$ cat config.mk
export PLATFORM = ihp-sg13g2
export DESIGN_NAME = game_sequencer
export DESIGN_NICKNAME = d
export VERILOG_FILES = /design/src/rtl/game_sequencer.sv
export SDC_FILE = /design/constraint.sdc
export NUM_CORES = 1
export LEC_CHECK = 0
export ABC_AREA = 0
export BUFFER_PORTS_ARGS = -buffer_cell sg13g2_buf_2
export CORE_MARGIN = 20
export CORE_UTILIZATION = 38
export CTS_CLUSTER_DIAMETER = 30
export CTS_CLUSTER_SIZE = 6
export DETAILED_ROUTE_END_ITERATION = 16
export GPL_ROUTABILITY_DRIVEN = 0
export PLACE_DENSITY = 0.7
export SYNTH_ARGS = -nofsm -noshare
export SYNTH_HDL_FRONTEND = slang
export SYNTH_SLANG_ARGS = --single-unit
$ cat constraint.sdc
create_clock -name clock -period 1.5 [get_ports clock]
set_input_delay 0.15 -clock clock [delete_from_list [all_inputs] [get_ports clock]]
set_output_delay 0.15 -clock clock [all_outputs]
set_load 0.03 [all_outputs]
$ cat src/rtl/game_sequencer.sv
// rtl/game_sequencer.sv - game/shot clock sequencer with score request arbitration
module game_sequencer #(
  parameter int SHOT_FULL   = 24,
  parameter int SHOT_SHORT  = 14,
  parameter int PERIOD_SECS = 600,
  parameter int NUM_PERIODS = 4,
  parameter int BUZZ_CYCLES = 8
) (
  input  logic       clock,
  input  logic       reset,
  input  logic       tick,
  input  logic       btn_start,
  input  logic [2:0] btn_points,
  input  logic       team_sel,
  input  logic       sub_mode,
  input  logic       btn_reload24,
  input  logic       btn_reload14,
  input  logic [6:0] score_t1,
  input  logic [6:0] score_t2,
  output logic       score_we_t1,
  output logic       score_we_t2,
  output logic [1:0] score_delta,
  output logic       score_sub,
  output logic       score_reject,
  output logic [4:0] shot_clock,
  output logic [9:0] game_secs,
  output logic [2:0] period,
  output logic       running,
  output logic       buzzer
);

  localparam int BW = $clog2(BUZZ_CYCLES + 1);
  localparam logic [4:0]    FULL_V      = 5'(SHOT_FULL);
  localparam logic [4:0]    SHORT_V     = 5'(SHOT_SHORT);
  localparam logic [9:0]    PERIOD_V    = 10'(PERIOD_SECS);
  localparam logic [2:0]    LAST_PERIOD = 3'(NUM_PERIODS);
  localparam logic [BW-1:0] BUZZ_LOAD   = BW'(BUZZ_CYCLES - 1);

  typedef enum logic [2:0] {IDLE, RUN, PAUSE, SHOT_OUT, PERIOD_END, GAME_OVER} state_t;
  state_t state;

  logic          primed, prevStart, prevReload24, prevReload14;
  logic [2:0]    prevPoints;
  logic          startEdge, reload24Edge, reload14Edge, reloadEdge;
  logic [2:0]    pointsEdge;
  logic [4:0]    reloadValue, reloadLoad;
  logic [9:0]    reloadLimit;
  logic [BW-1:0] buzzCount;

  logic          reqValid, reqTeam, reqSub, reqBad, scoreOpen;
  logic [1:0]    reqDelta;
  logic [6:0]    selScore;
  logic [7:0]    addSum;

  // primed stays low for the first cycle after reset so held buttons only seed the history
  assign startEdge    = primed & btn_start & ~prevStart;
  assign reload24Edge = primed & btn_reload24 & ~prevReload24;
  assign reload14Edge = primed & btn_reload14 & ~prevReload14;
  assign reloadEdge   = reload24Edge | reload14Edge;
  assign pointsEdge   = {3{primed}} & btn_points & ~prevPoints;

  assign reloadValue = reload24Edge ? FULL_V : SHORT_V;
  // On a RUN tick the reload is bounded by the game clock it is about to show
  assign reloadLimit = (state == RUN && tick && game_secs != 10'd0) ? game_secs - 10'd1 : game_secs;
  assign reloadLoad  = ({5'd0, reloadValue} > reloadLimit) ? reloadLimit[4:0] : reloadValue;

  assign scoreOpen = (state == RUN) || (state == PAUSE) || (state == SHOT_OUT) || (state == PERIOD_END);
  assign selScore  = reqTeam ? score_t2 : score_t1;
  assign addSum    = {1'b0, selScore} + {6'd0, reqDelta};
  assign reqBad    = reqSub ? (selScore < {5'd0, reqDelta}) : (addSum > 8'd99);

  always_ff @(posedge clock or posedge reset) begin
    if (reset) begin
      primed       <= 1'b0;
      prevStart    <= 1'b0;
      prevReload24 <= 1'b0;
      prevReload14 <= 1'b0;
      prevPoints   <= 3'b000;
    end else begin
      primed       <= 1'b1;
      prevStart    <= btn_start;
      prevReload24 <= btn_reload24;
      prevReload14 <= btn_reload14;
      prevPoints   <= btn_points;
    end
  end

  // Request is captured on the edge cycle and judged against the score register one cycle later
  always_ff @(posedge clock or posedge reset) begin
    if (reset) begin
      reqValid     <= 1'b0;
      reqTeam      <= 1'b0;
      reqSub       <= 1'b0;
      reqDelta     <= 2'd0;
      score_we_t1  <= 1'b0;
      score_we_t2  <= 1'b0;
      score_reject <= 1'b0;
      score_delta  <= 2'd0;
      score_sub    <= 1'b0;
    end else begin
      reqValid     <= scoreOpen && (pointsEdge != 3'b000);
      reqTeam      <= team_sel;
      reqSub       <= sub_mode;
      reqDelta     <= pointsEdge[2] ? 2'd3 : (pointsEdge[1] ? 2'd2 : 2'd1);
      score_we_t1  <= reqValid & ~reqBad & ~reqTeam;
      score_we_t2  <= reqValid & ~reqBad & reqTeam;
      score_reject <= reqValid & reqBad;
      if (reqValid) begin
        score_delta <= reqDelta;
        score_sub   <= reqSub;
      end
    end
  end

  always_ff @(posedge clock or posedge reset) begin
    if (reset) begin
      state      <= IDLE;
      shot_clock <= FULL_V;
      game_secs  <= PERIOD_V;
      period     <= 3'd1;
      running    <= 1'b0;
      buzzer     <= 1'b0;
      buzzCount  <= '0;
    end else begin
      if (buzzCount != '0) buzzCount <= buzzCount - BW'(1);
      else                 buzzer    <= 1'b0;
      case (state)
        IDLE: if (startEdge) begin
          state   <= RUN;
          running <= 1'b1;
        end
        RUN: begin
          if (tick) begin
            game_secs <= (game_secs != 10'd0) ? game_secs - 10'd1 : 10'd0;
            if (reloadEdge)               shot_clock <= reloadLoad;
            else if (shot_clock != 5'd0)  shot_clock <= shot_clock - 5'd1;
            if (game_secs <= 10'd1) begin
              state     <= (period < LAST_PERIOD) ? PERIOD_END : GAME_OVER;
              running   <= 1'b0;
              buzzer    <= 1'b1;
              buzzCount <= BUZZ_LOAD;
            end else if (!reloadEdge && shot_clock <= 5'd1) begin
              state     <= SHOT_OUT;
              running   <= 1'b0;
              buzzer    <= 1'b1;
              buzzCount <= BUZZ_LOAD;
            end else if (startEdge) begin
              state   <= PAUSE;
              running <= 1'b0;
            end
          end else begin
            if (reloadEdge) shot_clock <= reloadLoad;
            if (startEdge) begin
              state   <= PAUSE;
              running <= 1'b0;
            end
          end
        end
        PAUSE: begin
          if (reloadEdge) shot_clock <= reloadLoad;
          if (startEdge) begin
            state   <= RUN;
            running <= 1'b1;
          end
        end
        SHOT_OUT: begin
          if (reloadEdge) shot_clock <= reloadLoad;
          // a non-zero shot clock here can only come from a reload
          if (startEdge && shot_clock != 5'd0) begin
            state   <= RUN;
            running <= 1'b1;
          end
        end
        PERIOD_END: if (startEdge) begin
          state      <= RUN;
          running    <= 1'b1;
          period     <= period + 3'd1;
          game_secs  <= PERIOD_V;
          shot_clock <= FULL_V;
        end
        GAME_OVER: ;
        default: begin
          state   <= IDLE;
          running <= 1'b0;
        end
      endcase
    end
  end

endmodule

$ cat ihp-sg13g2_excerpts/config.mk
# Some lines of ihp-sg13g2/config.mk
# The design's config.mk overrides what is set with ?=.
export DONT_USE_CELLS += \
sg13g2_lgcp_1 \
sg13g2_sighold \
sg13g2_slgcp_1 \
sg13g2_dfrbp_2
export IO_PLACER_V ?= Metal2
export IO_PLACER_H ?= Metal3
export CORE_MARGIN ?= 17.5
export PLACE_DENSITY ?= 0.65
export MIN_ROUTING_LAYER    ?= Metal2
export MAX_ROUTING_LAYER    ?= Metal5
$ cat ihp-sg13g2_excerpts/tech.lef
# Some lines of ihp-sg13g2/lef/sg13g2_tech.lef
LAYER Metal1
  TYPE ROUTING ;
  DIRECTION HORIZONTAL ;
  PITCH 0.42 ;
  WIDTH 0.16 ;
END Metal1
LAYER Metal2
  TYPE ROUTING ;
  DIRECTION VERTICAL ;
  PITCH 0.48 ;
  WIDTH 0.20 ;
END Metal2
LAYER Metal3
  TYPE ROUTING ;
  DIRECTION HORIZONTAL ;
  PITCH 0.42 ;
  WIDTH 0.20 ;
END Metal3
LAYER Metal4
  TYPE ROUTING ;
  DIRECTION VERTICAL ;
  PITCH 0.48 ;
  WIDTH 0.20 ;
END Metal4
LAYER Metal5
  TYPE ROUTING ;
  DIRECTION HORIZONTAL ;
  PITCH 0.42 ;
  WIDTH 0.20 ;
END Metal5
# Some lines of ihp-sg13g2/lef/sg13g2_stdcell.lef
SITE CoreSite
  CLASS CORE ;
  SIZE 0.48 BY 3.78 ;
END CoreSite
$ cat ihp-sg13g2_excerpts/setRC.tcl
# Some lines of ihp-sg13g2/setRC.tcl
# kohm/um and pF/um, for estimates until the routed wires are extracted.
set_layer_rc -layer Metal2 -resistance 2.53519E-03 -capacitance 1.69121E-04
set_layer_rc -layer Metal3 -resistance 1.54329E-03 -capacitance 1.82832E-04
set_layer_rc -layer Metal4 -resistance 6.31424E-04 -capacitance 1.66454E-04
set_layer_rc -layer Metal5 -resistance 6.84051E-04 -capacitance 8.57431E-05
set_wire_rc -signal -resistance 2.07259E-03 -capacitance 1.73072E-04
set_wire_rc -clock -resistance 2.48603E-03 -capacitance 1.44812E-04
$ cat ihp-sg13g2_excerpts/cells.lib
/* Parts of the Liberty data used for synthesis and timing (excerpt, values as in the source).
   Cells: for some kinds of gate, the type with the most instances after synthesis of run 1. It also
   covers part of the worst setup path after layout of run 1. Some of that path's arcs have their
   delay table, with only the index points near the path's slews and loads. Where several tables fit
   an arc's edges, the slowest sets its delay; tables that set no delay on this path are left out.
   Further tables are examples, with their first few index points only. Other cells, attributes and
   tables are omitted. */
/* ihp-sg13g2/lib/sg13g2_stdcell_typ_1p20V_25C.lib */
library (sg13g2_stdcell_typ_1p20V_25C) {
  delay_model : table_lookup;
  capacitive_load_unit (1,pf);
  leakage_power_unit : "1pW";
  time_unit : "1ns";
  voltage_unit : "1V";
  input_threshold_pct_fall : 50;
  input_threshold_pct_rise : 50;
  nom_temperature : 25;
  nom_voltage : 1.2;
  output_threshold_pct_fall : 50;
  output_threshold_pct_rise : 50;
  slew_lower_threshold_pct_fall : 20;
  slew_lower_threshold_pct_rise : 20;
  slew_upper_threshold_pct_fall : 80;
  slew_upper_threshold_pct_rise : 80;
  operating_conditions (sg13g2_stdcell_typ_1p20V_25C) {
    process : 1;
    temperature : 25;
    voltage : 1.2;
  }
  lu_table_template (TIMING_DELAY_7x7ds1) {
    variable_1 : input_net_transition;
    variable_2 : total_output_net_capacitance;
  }
  power_lut_template (passive_POWER_7x1ds1) {
    variable_1 : input_transition_time;
  }
  cell (sg13g2_a21oi_1) {
    area : 9.072;
    cell_leakage_power : 114.477;
    pin (Y) {
      direction : "output";
      function : "!((A1*A2)+B1)";
      max_capacitance : 0.3;
    }
    pin (A1) {
      direction : "input";
      capacitance : 0.00301392;
    }
    pin (A2) {
      direction : "input";
      capacitance : 0.00304949;
    }
    pin (B1) {
      direction : "input";
      capacitance : 0.00287829;
    }
  }
  cell (sg13g2_a221oi_1) {
    area : 14.5152;
    pin (Y) {
      direction : "output";
      function : "!((A1*A2)+(B1*B2)+C1)";
      max_capacitance : 0.3;
      timing () {
        related_pin : "C1";
        timing_sense : negative_unate;
        timing_type : combinational;
        when : "(!A1 * !A2 * B1 * !B2)";
        cell_rise (TIMING_DELAY_7x7ds1) {
          index_1 ("0.0966, 0.174");
          index_2 ("0.001, 0.0234, 0.039");
          values ( \
            "0.0892334, 0.26018, 0.37449", \
            "0.109292, 0.292247, 0.406441" \
          );
        }
      }
    }
    pin (A1) {
      direction : "input";
      capacitance : 0.00296655;
    }
    pin (A2) {
      direction : "input";
      capacitance : 0.00300247;
    }
    pin (B1) {
      direction : "input";
      capacitance : 0.00292453;
    }
    pin (B2) {
      direction : "input";
      capacitance : 0.00302059;
    }
    pin (C1) {
      direction : "input";
      capacitance : 0.0028559;
    }
  }
  cell (sg13g2_dfrbpq_1) {
    area : 48.9888;
    cell_leakage_power : 510.516;
    pin (Q) {
      direction : "output";
      function : "IQ";
      max_capacitance : 0.3;
      timing () {
        related_pin : "CLK";
        timing_sense : non_unate;
        timing_type : rising_edge;
        cell_rise (TIMING_DELAY_7x7ds1) {
          index_1 ("0.0186, 0.0966");
          index_2 ("0.001, 0.0234, 0.039");
          values ( \
            "0.156312, 0.221556, 0.264872", \
            "0.193883, 0.259702, 0.303134" \
          );
        }
      }
    }
    pin (CLK) {
      direction : "input";
      capacitance : 0.00276968;
      internal_power () {
        rise_power (passive_POWER_7x1ds1) {
          index_1 ("0.0186, 0.0966");
          values ( \
            "0.0110468, 0.0106605" \
          );
        }
      }
    }
    pin (D) {
      direction : "input";
      capacitance : 0.00141962;
    }
    pin (RESET_B) {
      direction : "input";
      capacitance : 0.00508666;
    }
    ff (IQ,IQN) {
      clear : "RESET_B'";
      clocked_on : "CLK";
      next_state : "D";
    }
  }
  cell (sg13g2_nand2_1) {
    area : 7.2576;
    cell_leakage_power : 81.2456;
    pin (Y) {
      direction : "output";
      function : "!(A*B)";
      max_capacitance : 0.3;
    }
    pin (A) {
      direction : "input";
      capacitance : 0.00288593;
    }
    pin (B) {
      direction : "input";
      capacitance : 0.00297812;
    }
  }
  cell (sg13g2_nand2b_2) {
    area : 14.5152;
    pin (Y) {
      direction : "output";
      function : "!(!A_N*B)";
      max_capacitance : 0.6;
      timing () {
        related_pin : "B";
        timing_sense : negative_unate;
        timing_type : combinational;
        cell_fall (TIMING_DELAY_7x7ds1) {
          index_1 ("0.0966, 0.174, 0.3294");
          index_2 ("0.001, 0.0468");
          values ( \
            "0.0485484, 0.170376", \
            "0.0602434, 0.206255", \
            "0.0761152, 0.262702" \
          );
        }
      }
    }
    pin (A_N) {
      direction : "input";
      capacitance : 0.00219968;
    }
    pin (B) {
      direction : "input";
      capacitance : 0.00561566;
    }
  }
  cell (sg13g2_nor2_1) {
    area : 7.2576;
    cell_leakage_power : 82.9235;
    pin (Y) {
      direction : "output";
      function : "!(A+B)";
      max_capacitance : 0.3;
    }
    pin (A) {
      direction : "input";
      capacitance : 0.00304068;
    }
    pin (B) {
      direction : "input";
      capacitance : 0.00291906;
    }
  }
  cell (sg13g2_nor4_2) {
    area : 21.7728;
    pin (Y) {
      direction : "output";
      function : "!(A+B+C+D)";
      max_capacitance : 0.6;
      timing () {
        related_pin : "A";
        timing_sense : negative_unate;
        timing_type : combinational;
        cell_rise (TIMING_DELAY_7x7ds1) {
          index_1 ("0.0966, 0.174, 0.3294");
          index_2 ("0.001, 0.0468");
          values ( \
            "0.13666, 0.41212", \
            "0.153314, 0.431654", \
            "0.175937, 0.465974" \
          );
        }
      }
      timing () {
        related_pin : "B";
        timing_sense : negative_unate;
        timing_type : combinational;
        cell_fall (TIMING_DELAY_7x7ds1) {
          index_1 ("0.174, 0.3294");
          index_2 ("0.001, 0.0468");
          values ( \
            "0.0791979, 0.167678", \
            "0.105038, 0.224296" \
          );
        }
      }
      timing () {
        related_pin : "C";
        timing_sense : negative_unate;
        timing_type : combinational;
        cell_fall (TIMING_DELAY_7x7ds1) {
          index_1 ("0.0966, 0.174");
          index_2 ("0.001, 0.0468");
          values ( \
            "0.0563988, 0.127426", \
            "0.0725338, 0.163737" \
          );
        }
      }
    }
    pin (A) {
      direction : "input";
      capacitance : 0.00575888;
    }
    pin (B) {
      direction : "input";
      capacitance : 0.00571716;
    }
    pin (C) {
      direction : "input";
      capacitance : 0.00567206;
    }
    pin (D) {
      direction : "input";
      capacitance : 0.00553397;
    }
  }
  cell (sg13g2_o21ai_1) {
    area : 9.072;
    cell_leakage_power : 126.64;
    pin (Y) {
      direction : "output";
      function : "!((A1+A2)*B1)";
      max_capacitance : 0.3;
    }
    pin (A1) {
      direction : "input";
      capacitance : 0.00337155;
    }
    pin (A2) {
      direction : "input";
      capacitance : 0.0033406;
    }
    pin (B1) {
      direction : "input";
      capacitance : 0.00320963;
    }
  }
}
# [Word level (Yosys, flattened, before mapping)]
# Cells that the tools add are included.
[totals] ff_bits=45 inputBits=25 out_inout_bits=26 wordCells=126
[classes] add_sub_neg=5 n_lt_le_gt_ge=6 n_eq_ne=10 n_mux=42 bitwise=20 reduce_logical=22
[ops] operator="$mux 10" n=4
[ops] operator="$mux 5" n=7
[ops] operator="$mux 4" n=5
[ops] operator="$pmux 10 s2" n=1
[ops] operator="$mux 3" n=6
[ops] operator="$pmux 5 s3" n=1
[ops] operator="$mux 1" n=13
[ops] operator="$pmux 3 s4" n=1
[ops] operator="$and 1x1->1" n=10
[ops] operator="$gt 5x10->1" n=1
[ops] operator="$le 10x1->1 const B" n=1
[ops] operator="$reduce_bool 10->1" n=1
[ops] operator="$sub 10x1->10 const B" n=1
[ops] operator="$reduce_and 3->1" n=3
[ops] operator="$add 7x2->8" n=1
[ops] operator="$gt 8x7->1 const B" n=1
[ops] operator="$lt 7x2->1" n=1
[ops] operator="$mux 7" n=1
[ops] operator="$and 3x3->3" n=2
[ops] operator="$eq 3x2->1 const B" n=2
[ops] operator="$eq 3x3->1 const B" n=2
[ops] operator="$not 1->1" n=6
[ops] operator="$reduce_bool 3->1" n=2
[ops] operator="$le 5x1->1 const B" n=1
[ops] operator="22 further kinds" n=31

# [Depth between registers and ports, before layout]
# Gate-level depths: netlist of run 1.
[depth] ltp_word=9 depth_mapped=8 depth_no_buf=7

# [Least setup slack after synthesis of run 1]
# Ideal clock, no wire load.
[synth_path] path_kind="register to register" from="register shot_clock[2]" to="register shot_clock[1]" setup_ns=0.132 t_arrival_ns=1.136 required_time_ns=1.368 setup_slack_ns=0.231 path_stages_with_launch=8 path_buffers=0 period_less_slack_ns=1.269 path_cell_list="dfrbpq_1 -> nand3b_1 -> nor4_2 -> a21oi_2 -> nor2_2 -> nor3_1 -> o21ai_1 -> nand4_1"
[synth_between] elab_chain_cells=3
[synth_lines] item="from (decl)" line_no="25" text="output logic [4:0] shot_clock,"
[synth_lines] item="from (signal assigned)" line_no="135" text="if (reloadEdge) shot_clock <= reloadLoad;"
[synth_lines] item="from (signal assigned)" line_no="136" text="else if (shot_clock != 5'd0) shot_clock <= shot_clock - 5'd1;"
[synth_lines] item="from (signal assigned)" line_no="152" text="if (reloadEdge) shot_clock <= reloadLoad;"
[synth_lines] item="$reduce_bool 5->1" line_no="136"
[synth_lines] item="$ne 4x3->1 (no source line)"
[synth_lines] item="$reduce_and 3->1 (no source line)"
# No other way between the ends.
# A chain may end at the register's enable or synchronous reset.

# [Worst setup path after layout of run 1]
[layout_path] from="register state[0]" to="register shot_clock[0]"
[layout_between] elab_chain_cells=9 word_cells_on_any_way=18 classes_between="1 x order compare; 6 x eq/ne; 6 x mux; 5 x reduce/logical"
[layout_lines] item="from (decl)" line_no="40" text="state_t state;"
[layout_lines] item="from (signal assigned)" line_no="138" text="state <= (period < LAST_PERIOD) ? PERIOD_END : GAME_OVER;"
[layout_lines] item="$eq 3x1->1" line_no="64, 127"
[layout_lines] item="$logic_and 1x1->1 (2 in series)" line_no="64" text="assign reloadLimit = (state == RUN && tick && game_secs != 10'd0) ? game_secs - 10'd1 : game_secs;"
[layout_lines] item="$mux 10" line_no="64"
[layout_lines] item="$gt 5x10->1" line_no="65" text="assign reloadLoad = ({5'd0, reloadValue} > reloadLimit) ? reloadLimit[4:0] : reloadValue;"
[layout_lines] item="$mux 5" line_no="65"
[layout_lines] item="$mux 5, on equally long branches"
[layout_lines] item="$mux 5" line_no="133" text="if (tick) begin"
[layout_lines] item="$pmux 5 s3" line_no="127" text="case (state)"
[layout_lines] item="to (signal assigned)" line_no="152"
[layout_lines] item="to (signal assigned)" line_no="160" text="if (reloadEdge) shot_clock <= reloadLoad;"
[layout_lines] item="to (signal assigned)" line_no="167" text="if (reloadEdge) shot_clock <= reloadLoad;"
# Parallel ways exist; a longest one is shown, timed or not.

# [Cells and area after synthesis of run 1, for the excerpt's cell types]
[synth_cells_by_type] cell_type="dfrbpq_1" n=45 total_area_um2=2204.5
[synth_cells_by_type] cell_type="o21ai_1" n=32 total_area_um2=290.3
[synth_cells_by_type] cell_type="nor2_1" n=29 total_area_um2=210.5
[synth_cells_by_type] cell_type="nand2_1" n=22 total_area_um2=159.7
[synth_cells_by_type] cell_type="a21oi_1" n=18 total_area_um2=163.3
[synth_cells_by_type] cell_type="nor4_2" n=4 total_area_um2=87.1
[synth_cells_by_type] cell_type="a221oi_1" n=4 total_area_um2=58.1
[synth_cells_by_type] cell_type="nand2b_2" n=2 total_area_um2=29.0
[synth_cells_by_type] cell_type="types not in the excerpt (24)" n=124 total_area_um2=1269.8
[synth_cells_by_type] cell_type="all cells" n=280 total_area_um2=4472.2

# [Worst setup path after layout of run 1, arc by arc]
# Loads are pin plus wire capacitance. Wire resistance can move a delay away from a plain table lookup.
[layout_launch] path_kind="register to register" launch_clk_at_ns=0.2317
[layout_path_arcs] cell_type="dfrbpq_1" pins="CLK -> Q" edge_in_out="rise -> rise" wire_delay_in_ns=0.0000 input_transition_ns=0.0457 fanout=8 output_load_pF=0.0352 cell_delay_ns=0.2673
[layout_path_arcs] cell_type="nand2b_2" pins="B -> Y" edge_in_out="rise -> fall" wire_delay_in_ns=0.0003 input_transition_ns=0.1479 fanout=5 output_load_pF=0.0325 cell_delay_ns=0.1505
[layout_path_arcs] cell_type="nor4_2" pins="A -> Y" edge_in_out="fall -> rise" wire_delay_in_ns=0.0007 input_transition_ns=0.1284 fanout=4 output_load_pF=0.0200 cell_delay_ns=0.2584
[layout_path_arcs] cell_type="a22oi_1" pins="A1 -> Y" edge_in_out="rise -> fall" wire_delay_in_ns=0.0002 input_transition_ns=0.2219 fanout=2 output_load_pF=0.0082 cell_delay_ns=0.1478
[layout_path_arcs] cell_type="a221oi_1" pins="C1 -> Y" edge_in_out="fall -> rise" wire_delay_in_ns=0.0001 input_transition_ns=0.1032 fanout=2 output_load_pF=0.0116 cell_delay_ns=0.1720
[layout_path_arcs] cell_type="nor4_2" pins="B -> Y" edge_in_out="rise -> fall" wire_delay_in_ns=0.0001 input_transition_ns=0.2053 fanout=2 output_load_pF=0.0078 cell_delay_ns=0.0984
[layout_path_arcs] cell_type="nor3_1" pins="C -> Y" edge_in_out="fall -> rise" wire_delay_in_ns=0.0001 input_transition_ns=0.0632 fanout=1 output_load_pF=0.0069 cell_delay_ns=0.1229
[layout_path_arcs] cell_type="nor4_2" pins="C -> Y" edge_in_out="rise -> fall" wire_delay_in_ns=0.0000 input_transition_ns=0.1254 fanout=1 output_load_pF=0.0044 cell_delay_ns=0.0682
[layout_capture] t_arrival_ns=1.5189 required_time_ns=1.6223 setup_slack_ns=0.1035

==> results of run 1 <==
-- power breakdown --
| part | internal [mW] | switching, mW | total (mW) |
|---|---|---|---|
| clock | 0.227 | 0.272 | 0.499 |
| combinational | 0.582 | 0.952 | 1.53 |
| sequential | 2.03 | 0.216 | 2.24 |
-- worst max-delay path by stage --
stage,start,end,slack [ps]
3_3_place_gp,shot_clock[3],shot_clock[1],170
5_1_grt,btn_reload24,shot_clock[0],4
2_1_floorplan,shot_clock[2],shot_clock[1],230
6_report,state[0],shot_clock[0],100
4_1_cts,state[0],shot_clock[0],110
3_5_place_dp,state[0],shot_clock[0],120
-- layout by cell type (no fill, tap or decap), types with 8 or more instances in the layout --
| master | Yosys | routed |
|---|---|---|
| inv_1 | 16 | 19 |
| or2_1 | 9 | 9 |
| dfrbpq_1 | 45 | 45 |
| buf_4 | 0 | 9 |
| nand2_1 | 22 | 22 |
| a21oi_1 | 18 | 18 |
| nor2_1 | 29 | 28 |
| o21ai_1 | 32 | 32 |
| dlygate4sd3_1 | 0 | 8 |
| a22oi_1 | 8 | 8 |
| buf_2 | 1 | 55 |
| nor3_1 | 15 | 14 |
| nand2b_1 | 9 | 9 |
| buf_1 | 4 | 19 |
| nand3_1 | 15 | 15 |
| nor2b_1 | 9 | 9 |
-- metrics by stage --
step | power [mW] | std cells | hold WS, ps | util | cell area, µm²
after global placement | 3.735 | 347 | 242.4 | 0.4551 | 5017
final | 4.275 | 368 | 255.3 | 0.4821 | 5314
after CTS | 4.257 | 363 | 0.4610 | 0.4744 | 5229
after detailed placement | 3.748 | 347 | 242.4 | 0.4551 | 5017
after floorplan | 3.258 | 280 | 182.2 | - | 4473
after global routing | 4.501 | 368 | 249.6 | 0.4821 | 5314
-- repair_timing --
item                                    CTS  global route
hold endpoints to repair                  4             4
resized for setup                         0             2
setup buffers                             0             1
hold buffers                              4             4
endpoints found under the setup margin    0             2
-- routing by layer --
layer   up-vias  part of all wire  global-route usage
Metal1     1194                 -                   -
Metal2     1040              0.49              0.1378
Metal3       68              0.47              0.1011
Metal4        2             0.035            0.001480
Metal5        -           0.00021                   0
-- sequential cells by signal, indices dropped and copies added, names as in the netlist --
| signal | cells |
|---|---|
| game_secs | 10 |
| shot_clock | 5 |
| buzzCount | 4 |
| period | 3 |
| prevPoints | 3 |
| state | 3 |
| reqDelta | 2 |
| score_delta | 2 |
| buzzer | 1 |
| prevReload14 | 1 |
| prevReload24 | 1 |
| prevStart | 1 |
| primed | 1 |
| reqSub | 1 |
| reqTeam | 1 |
| reqValid | 1 |
| running | 1 |
| score_reject | 1 |
| score_sub | 1 |
| score_we_t1 | 1 |
| score_we_t2 | 1 |
-- cells by family (layout without fill, tap and decap cells) --
family,count (synthesis),in the layout,synth area share
simple gates,133,133,0.2759
compound gates,69,69,0.1541
flops,45,45,0.4929
buf+inv,22,110,0.03814
mux,6,6,0.02434
xor+xnor,4,4,0.01298
other cells,1,1,0.001623
-- layout make-up --
class / instances / area [µm²] / area share
Clock buffer: 9 / 130.6 / 0.02458
Clock inverter: 3 / 16.33 / 0.003073
Multi-Input combinational cell: 212 / 2101 / 0.3954
Tie cell: 1 / 7.258 / 0.001366
Sequential cell: 45 / 2205 / 0.4148
Inverter: 16 / 87.09 / 0.01639
Timing Repair Buffer: 82 / 767.5 / 0.1444
-- worst register-to-register path: stages, from the launching register on --
cell and delay, ps:
dfrbpq_1 270, nand2b_2 150, nor4_2 260, a22oi_1 150, a221oi_1 170, nor4_2 100
nor3_1 120, nor4_2 70
==> results_dict.tcl, run 1 <==
set metrics [dict create \
    startpoint_type "register" \
    path_buf_inv 0 \
    clock_skew_ps 8.993 \
    cts_htree_levels 3 \
    fill_cells 657 \
    final_layout_size_suffix_gt1_frac 0.2120 \
    drv_slew 0 \
    rsz0062_at_grt "no" \
    wl_per_cell_um 25.32 \
    yosys.cell_count.top_type "dfrbpq_1" \
    clkSinkCount 45 \
    die_w_um 148.5 \
    postSynthAreaPerCell_um2 15.97 \
    drc 0 \
    vias_per_cell 6.261 \
    dp_slack_ps 120.8 \
    setup_viol 0 \
    cp.depth 7 \
    yosys.area.top_type "dfrbpq_1" \
    worstPathArrival_ps 1520 \
    grt_first_pass_wirelength_mm 14.62 \
    dieHeight_um 148.5 \
    routed_wl_mm 9.316 \
    ys_ff_latch 45 \
    crit_chain "nand2b_2, nor4_2, a22oi_1, a221oi_1, nor4_2, nor3_1, nor4_2" \
    period_share 0.9310 \
    setup_slack_ps 103.5 \
    synth_top_area_frac 0.4929 \
    r2r-end "shot_clock[0]" \
    synth-main-ff-cell "dfrbpq_1" \
    ys_seq_area_frac 0.4929 \
    overflow 0 \
    grt_usage 0.05902 \
    slew_headroom 0.9012 \
    ir_drop_uv 6988 \
    wl_metal3_mm 4.392 \
    wl_metal2_mm 4.595 \
    rr_startpoint "state[0]" \
    r2r_slack_ps 100 \
    clk_pin_slew_ps 50 \
    core_mm2 0.01102 \
    slowest_stage "dfrbpq_1" \
    synth_cells 280 \
    area_delta_synth_final_pct 18.82 \
    ant_nets 0 \
    clk_latency_ps 240 \
    cp_top_family "simple AND/OR/NAND/NOR gates" \
    drt_iter0_drc 124 \
    start_util 0.4058 \
    nNetsFinal 392 \
    fin_crit_ps 1397 \
    critical_path_class "reg -> reg" \
    hp-class "in -> async" \
    fmax_ghz 0.7161 \
    status "complete, no violations" \
    maxCapViolCount 0 \
    cts_max_path_buffers 2 \
    hold_violations 0 \
    rr_worst_depth 7 \
    syn_area_mm2 0.004472 \
    synth.distinct_cells 32 \
    power_density_mw_per_mm2 804.4 \
    diodes 0 \
    root_buffer "buf_4" \
    endpoint_kind "register" \
    yosysWarnings 1 \
    cp.required_ps 1620 \
    slowest_delay_ps 270 \
    antenna_found_initial 0 \
    finalSetupTns_ps 0 \
    vias 2304 \
    die_area_mm2 0.02205 \
    taps 0 \
    synth_commonest_cells "45 x dfrbpq_1, 32 x o21ai_1, 29 x nor2_1" \
    worst-path-max-fanout 8 \
    synthTopCellsByArea "dfrbpq_1 49%, o21ai_1 6.5%, nor2_1 4.7%" \
    drtPass1Iterations 4 \
    synth_nets 305 \
    dp_hpwl_mm 7.338 \
    power_leakage_nw 382.8 \
    cts_buffers 9 \
    dr_wl_metal4_um 325 \
    tightestPinTransition_ps 247.9 \
    cts_tree "done" \
    portBuffers 50 \
    grt_start_max_net_pins 9 \
    std_cell_rows 27 \
    path_common_cell "nor4_2" \
    fanout_violations 0 \
    io_pins 51 \
    grt_pass1_vias 2372 \
]
Note: power is estimated with default switching activity, not from simulation.
==> inputs of run 2 (changes only) <==
SETUP_SLACK_MARGIN = 0.4   (was unset)
==> results_dict.tcl, run 2 (synthesis gave the netlist of run 1 again) <==
set metrics [dict create \
    dieHeight_um 148.5 \
    largest_reg_flops 10 \
    drt_iter0_drc 268 \
    clk_latency_ps 240 \
    finalNonFillerCells 437 \
    die_w_um 148.5 \
    drtPass1Iterations 4 \
    power_density_mw_per_mm2 799.0 \
    drv_slew 0 \
    fanout_violations 0 \
    die_area_mm2 0.02205 \
    start_util 0.4058 \
    clk_pin_slew_ps 50 \
    cts_max_path_buffers 2 \
    grt_start_max_net_pins 9 \
    area_delta_synth_final_pct 33.02 \
    vias_per_cell 6.162 \
    final_layout_size_suffix_gt1_frac 0.2654 \
    reg.largest.list "game_secs (10), shot_clock (5), buzzCount (4)" \
    tightestPinTransition_ps 265.7 \
    grt_first_pass_wirelength_mm 16.09 \
    ant_nets 0 \
    final_common_cell "buf_1" \
    design_area_mm2 0.005949 \
    core_mm2 0.01102 \
    fin_crit_ps 1388 \
    status "complete, no violations" \
    std_cell_rows 27 \
    diodes 0 \
    portBuffers 50 \
    ir_drop_uv 7239 \
    hp-class "in -> reg" \
    hold_violations 0 \
    fmax_ghz 0.7205 \
    cp.required_ps 1600 \
    startpoint_type "register" \
    worstPathArrival_ps 1490 \
    clkSinkCount 45 \
    slew_headroom 0.8940 \
    finalSetupTns_ps 0 \
    dp_hpwl_mm 7.355 \
    rsz0062_at_grt "yes" \
    critical_path_class "reg -> reg" \
    root_buffer "buf_4" \
    grt_pass1_vias 2572 \
    nNetsFinal 457 \
    worst-path-max-fanout 6 \
    drc 0 \
    regMostFlops "game_secs" \
    power_leakage_nw 353.0 \
    endpoint_kind "register" \
    clock_skew_ps 10.16 \
    final_cell_mix "83 x buf_1, 58 x buf_2, 32 x o21ai_1, 28 x dfrbpq_1, 23 x nor2_1" \
    cts_htree_levels 3 \
    dp.cells 344 \
    overflow 0 \
    setup_viol 0 \
    io_pins 51 \
    grt_usage 0.06475 \
    routed_wl_mm 10.74 \
    cts_buffers 9 \
    vias 2693 \
    maxCapViolCount 0 \
    dpl_cell_area_mm2 0.005033 \
    r2r_slack_ps 110 \
    final_util 0.5398 \
    wl_per_cell_um 24.58 \
    finalHoldWorstSlack_ps 232.6 \
    cts_tree "done" \
    antenna_found_initial 0 \
    period_share 0.9253 \
    taps 0 \
]
## run 2: cell count changes in the layout (fill, tap and decap cells not counted), moves of 2 or more
cell      delta
nor2_1       -5
dfrbpq_1    -17
nor2b_1      -2
nand2_1      -2
inv_1        -2
nor3_1       -4
nor2b_2      +2
buf_1       +64
nand2_2      +2
buf_2        +3
nor2_2       +5
nor3_2       +4
dfrbpq_2    +17
## run 2: stage by stage
stage	total power, mW	worst slack [ps]
after floorplan	3.297	282.4
after global placement	3.752	189.7
after detailed placement	3.754	154.7
after CTS	4.591	236.5
after global routing	5.012	40.52
final	4.754	112.1
## run 2: cell type report
type                       instances  area, µm²
clock buffer                      13      159.7
fill                             612       5073
tie                                1      7.258
sequential                        45       2235
timing repair buffer             147       1268
multi-input combinational        212       2168
inverter                          16      94.35
clock inverter                     3      16.33
## run 2: critical path, stage by stage (launching register included)
cell and delay, ps:
dfrbpq_2 210, nor2b_1 130, nand3_1 150, buf_4 130
a21o_1 130, a221oi_1 200, buf_1 120, o21ai_1 70
a22oi_1 110
## run 2: worst paths after layout
check / from / to / depth (start not counted)
setup / recovery: state[1] / shot_clock[2] / 8
hold / removal: btn_start / state[0] / 4
setup reg to reg: state[1] / shot_clock[2] / 8
hold reg to reg: running / running / 2
max in group asynchronous: reset / game_secs[9] / 4
min in group asynchronous: reset / reqDelta[0] / 3
## run 2: what timing repair did
action	CTS	global route
hold buffers	5	3
endpoints found under the setup margin	20	27
pin swaps	26	22
resized for setup	12	16
hold endpoints to repair	5	3
setup buffers	57	12
## run 2: layer usage
layer   routed length (µm)  share of wire  vias up  global-route usage
Metal3                4675           0.44      153              0.1020
Metal5                  28         0.0026        -                   0
Metal1                   -              -     1326                   -
Metal2                5160           0.48     1208              0.1622
Metal4                 879          0.082        6            0.002326
## run 2: where the power goes
| part | switching, mW | internal, mW |
|---|---|---|
| logic | 1.14 | 0.823 |
| registers | 0.185 | 2.06 |
| clock network | 0.290 | 0.257 |
==> inputs of run 3 (changes only) <==
PLACE_DENSITY = 0.68   (was 0.7)
==> results_dict.tcl, run 3 (synthesis gave the netlist of run 1 again) <==
set metrics [dict create \
    root_buffer "buf_4" \
    setup_viol 0 \
    grt_usage 0.06182 \
    clkSinkCount 45 \
    power_density_mw_per_mm2 802.3 \
    die_w_um 148.5 \
    taps 0 \
    finalHoldWorstSlack_ps 163.4 \
    period_share 0.8731 \
    rr_worst_depth 8 \
    clock_skew_ps 11.23 \
    clk_pin_slew_ps 50 \
    p_int_mw 3.094 \
    std_cell_rows 27 \
    fanout_violations 0 \
    vias_per_cell 6.308 \
    grt_pass1_vias 2479 \
    clk_latency_ps 240 \
    critical_path_class "reg -> reg" \
    endpoint_kind "register" \
    drv_slew 0 \
    worst-path-max-fanout 3 \
    cts_htree_levels 3 \
    overflow 0 \
    fmax_ghz 0.7636 \
    final_layout_size_suffix_gt1_frac 0.2867 \
    hold_violations 0 \
    ir_drop_uv 7475 \
    hp-class "in -> async" \
    start_util 0.4058 \
    final_cell_mix "66 x buf_1, 59 x buf_2, 32 x o21ai_1, 29 x dfrbpq_1, 24 x nor2_1" \
    nNetsFinal 442 \
    fin_crit_ps 1310 \
    worstPathArrival_ps 1410 \
    r2r-end "shot_clock[0]" \
    drt_iter0_drc 232 \
    portBuffers 50 \
    antenna_found_initial 0 \
    p_sw_frac 0.3436 \
    cts_tree "done" \
    dieHeight_um 148.5 \
    finalSetupTns_ps 0 \
    dp_hpwl_mm 7.093 \
    power_leakage_nw 359.9 \
    slew_headroom 0.8973 \
    final_common_cell "buf_1" \
    diodes 0 \
    dpl_cell_area_mm2 0.005011 \
    startpoint_type "register" \
    r2r_slack_ps 190 \
    cts_max_path_buffers 2 \
    ant_nets 0 \
    seq_power_share 0.480 \
    power_switching_mw 1.620 \
    cts_buffers 9 \
    rsz0062_at_grt "yes" \
    regMostFlops "game_secs" \
    cp.required_ps 1600 \
    largest_reg_flops 10 \
    pwr-share-clk 0.114 \
    core_mm2 0.01102 \
    p_comb_frac 0.406 \
    tightestPinTransition_ps 257.4 \
    grt_start_max_net_pins 9 \
    rr_startpoint "state[0]" \
    io_pins 51 \
    drc 0 \
    routed_wl_mm 10.51 \
    drtPass1Iterations 4 \
    status "complete, no violations" \
    die_area_mm2 0.02205 \
    design_area_mm2 0.005877 \
    grt_first_pass_wirelength_mm 15.36 \
    maxCapViolCount 0 \
    vias 2662 \
    area_delta_synth_final_pct 31.40 \
    wl_per_cell_um 24.90 \
    reg.largest.list "game_secs (10), shot_clock (5), buzzCount (4)" \
]
## run 3: what timing repair did
action                     CTS  global route
cloned                       0             0
hold endpoints to repair     6             2
setup buffers               39            19
gates resized for setup     15            17
hold buffers                 6             2
setup endpoints to repair   20            27
pin swaps                   30            24
## run 3: critical path: stages (launching register included)
cell      delay [ps]
dfrbpq_2         210
nor2b_2          130
nand3_1          170
buf_1            120
a22oi_1          100
a221oi_1          90
nor4_2           190
nor3_2            70
nor4_2           100
## run 3: stage by stage
stage | worst slack, ps | util | instances | total power [mW]
3_3_place_gp | 167.2 | 0.4547 | 340 | 3.748
4_1_cts | 262.3 | 0.5095 | 401 | 4.512
6_report | 190.4 | 0.5332 | 422 | 4.715
2_1_floorplan | 282.4 | - | 280 | 3.297
3_5_place_dp | 157.5 | 0.4547 | 340 | 3.754
5_1_grt | 135.7 | 0.5332 | 422 | 4.942
## run 3: routing by layer
metal	track usage	part of all wire	vias to the layer above	wire length, µm
Metal5	0	0	-	0
Metal4	0	0.066	0	697
Metal3	0.1028	0.44	150	4639
Metal2	0.1499	0.49	1210	5169
Metal1	-	-	1302	-
## run 3: worst max-delay path by stage
stage	startpoint	to	slack, ps	cells past startpoint
floorplan	game_secs[6]	shot_clock[0]	280	7
global placement	state[1]	shot_clock[0]	170	7
detailed placement	state[1]	shot_clock[0]	160	7
CTS	state[0]	shot_clock[0]	260	8
global route	prevReload24	shot_clock[2]	140	7
finish	state[0]	shot_clock[0]	190	8
## run 3: layout make-up
cell class / count / area (µm²)
Timing Repair Buffer: 132 / 1168
Multi-Input combinational cell: 212 / 2197
Tie cell: 1 / 7.258
Inverter: 16 / 94.35
Sequential cell: 45 / 2234
Clock inverter: 3 / 16.33
Fill cell: 602 / 5146
Clock buffer: 13 / 159.7
## run 3: power by group through the flow
stage / Clock (mW) / Combinational [mW] / Sequential [mW]
6_report: 0.538 / 1.91 / 2.26
2_1_floorplan: 0 / 0.918 / 2.38
5_1_grt: 0.595 / 2.06 / 2.29
4_1_cts: 0.556 / 1.71 / 2.25
3_5_place_dp: 0 / 1.45 / 2.30
3_3_place_gp: 0 / 1.45 / 2.29
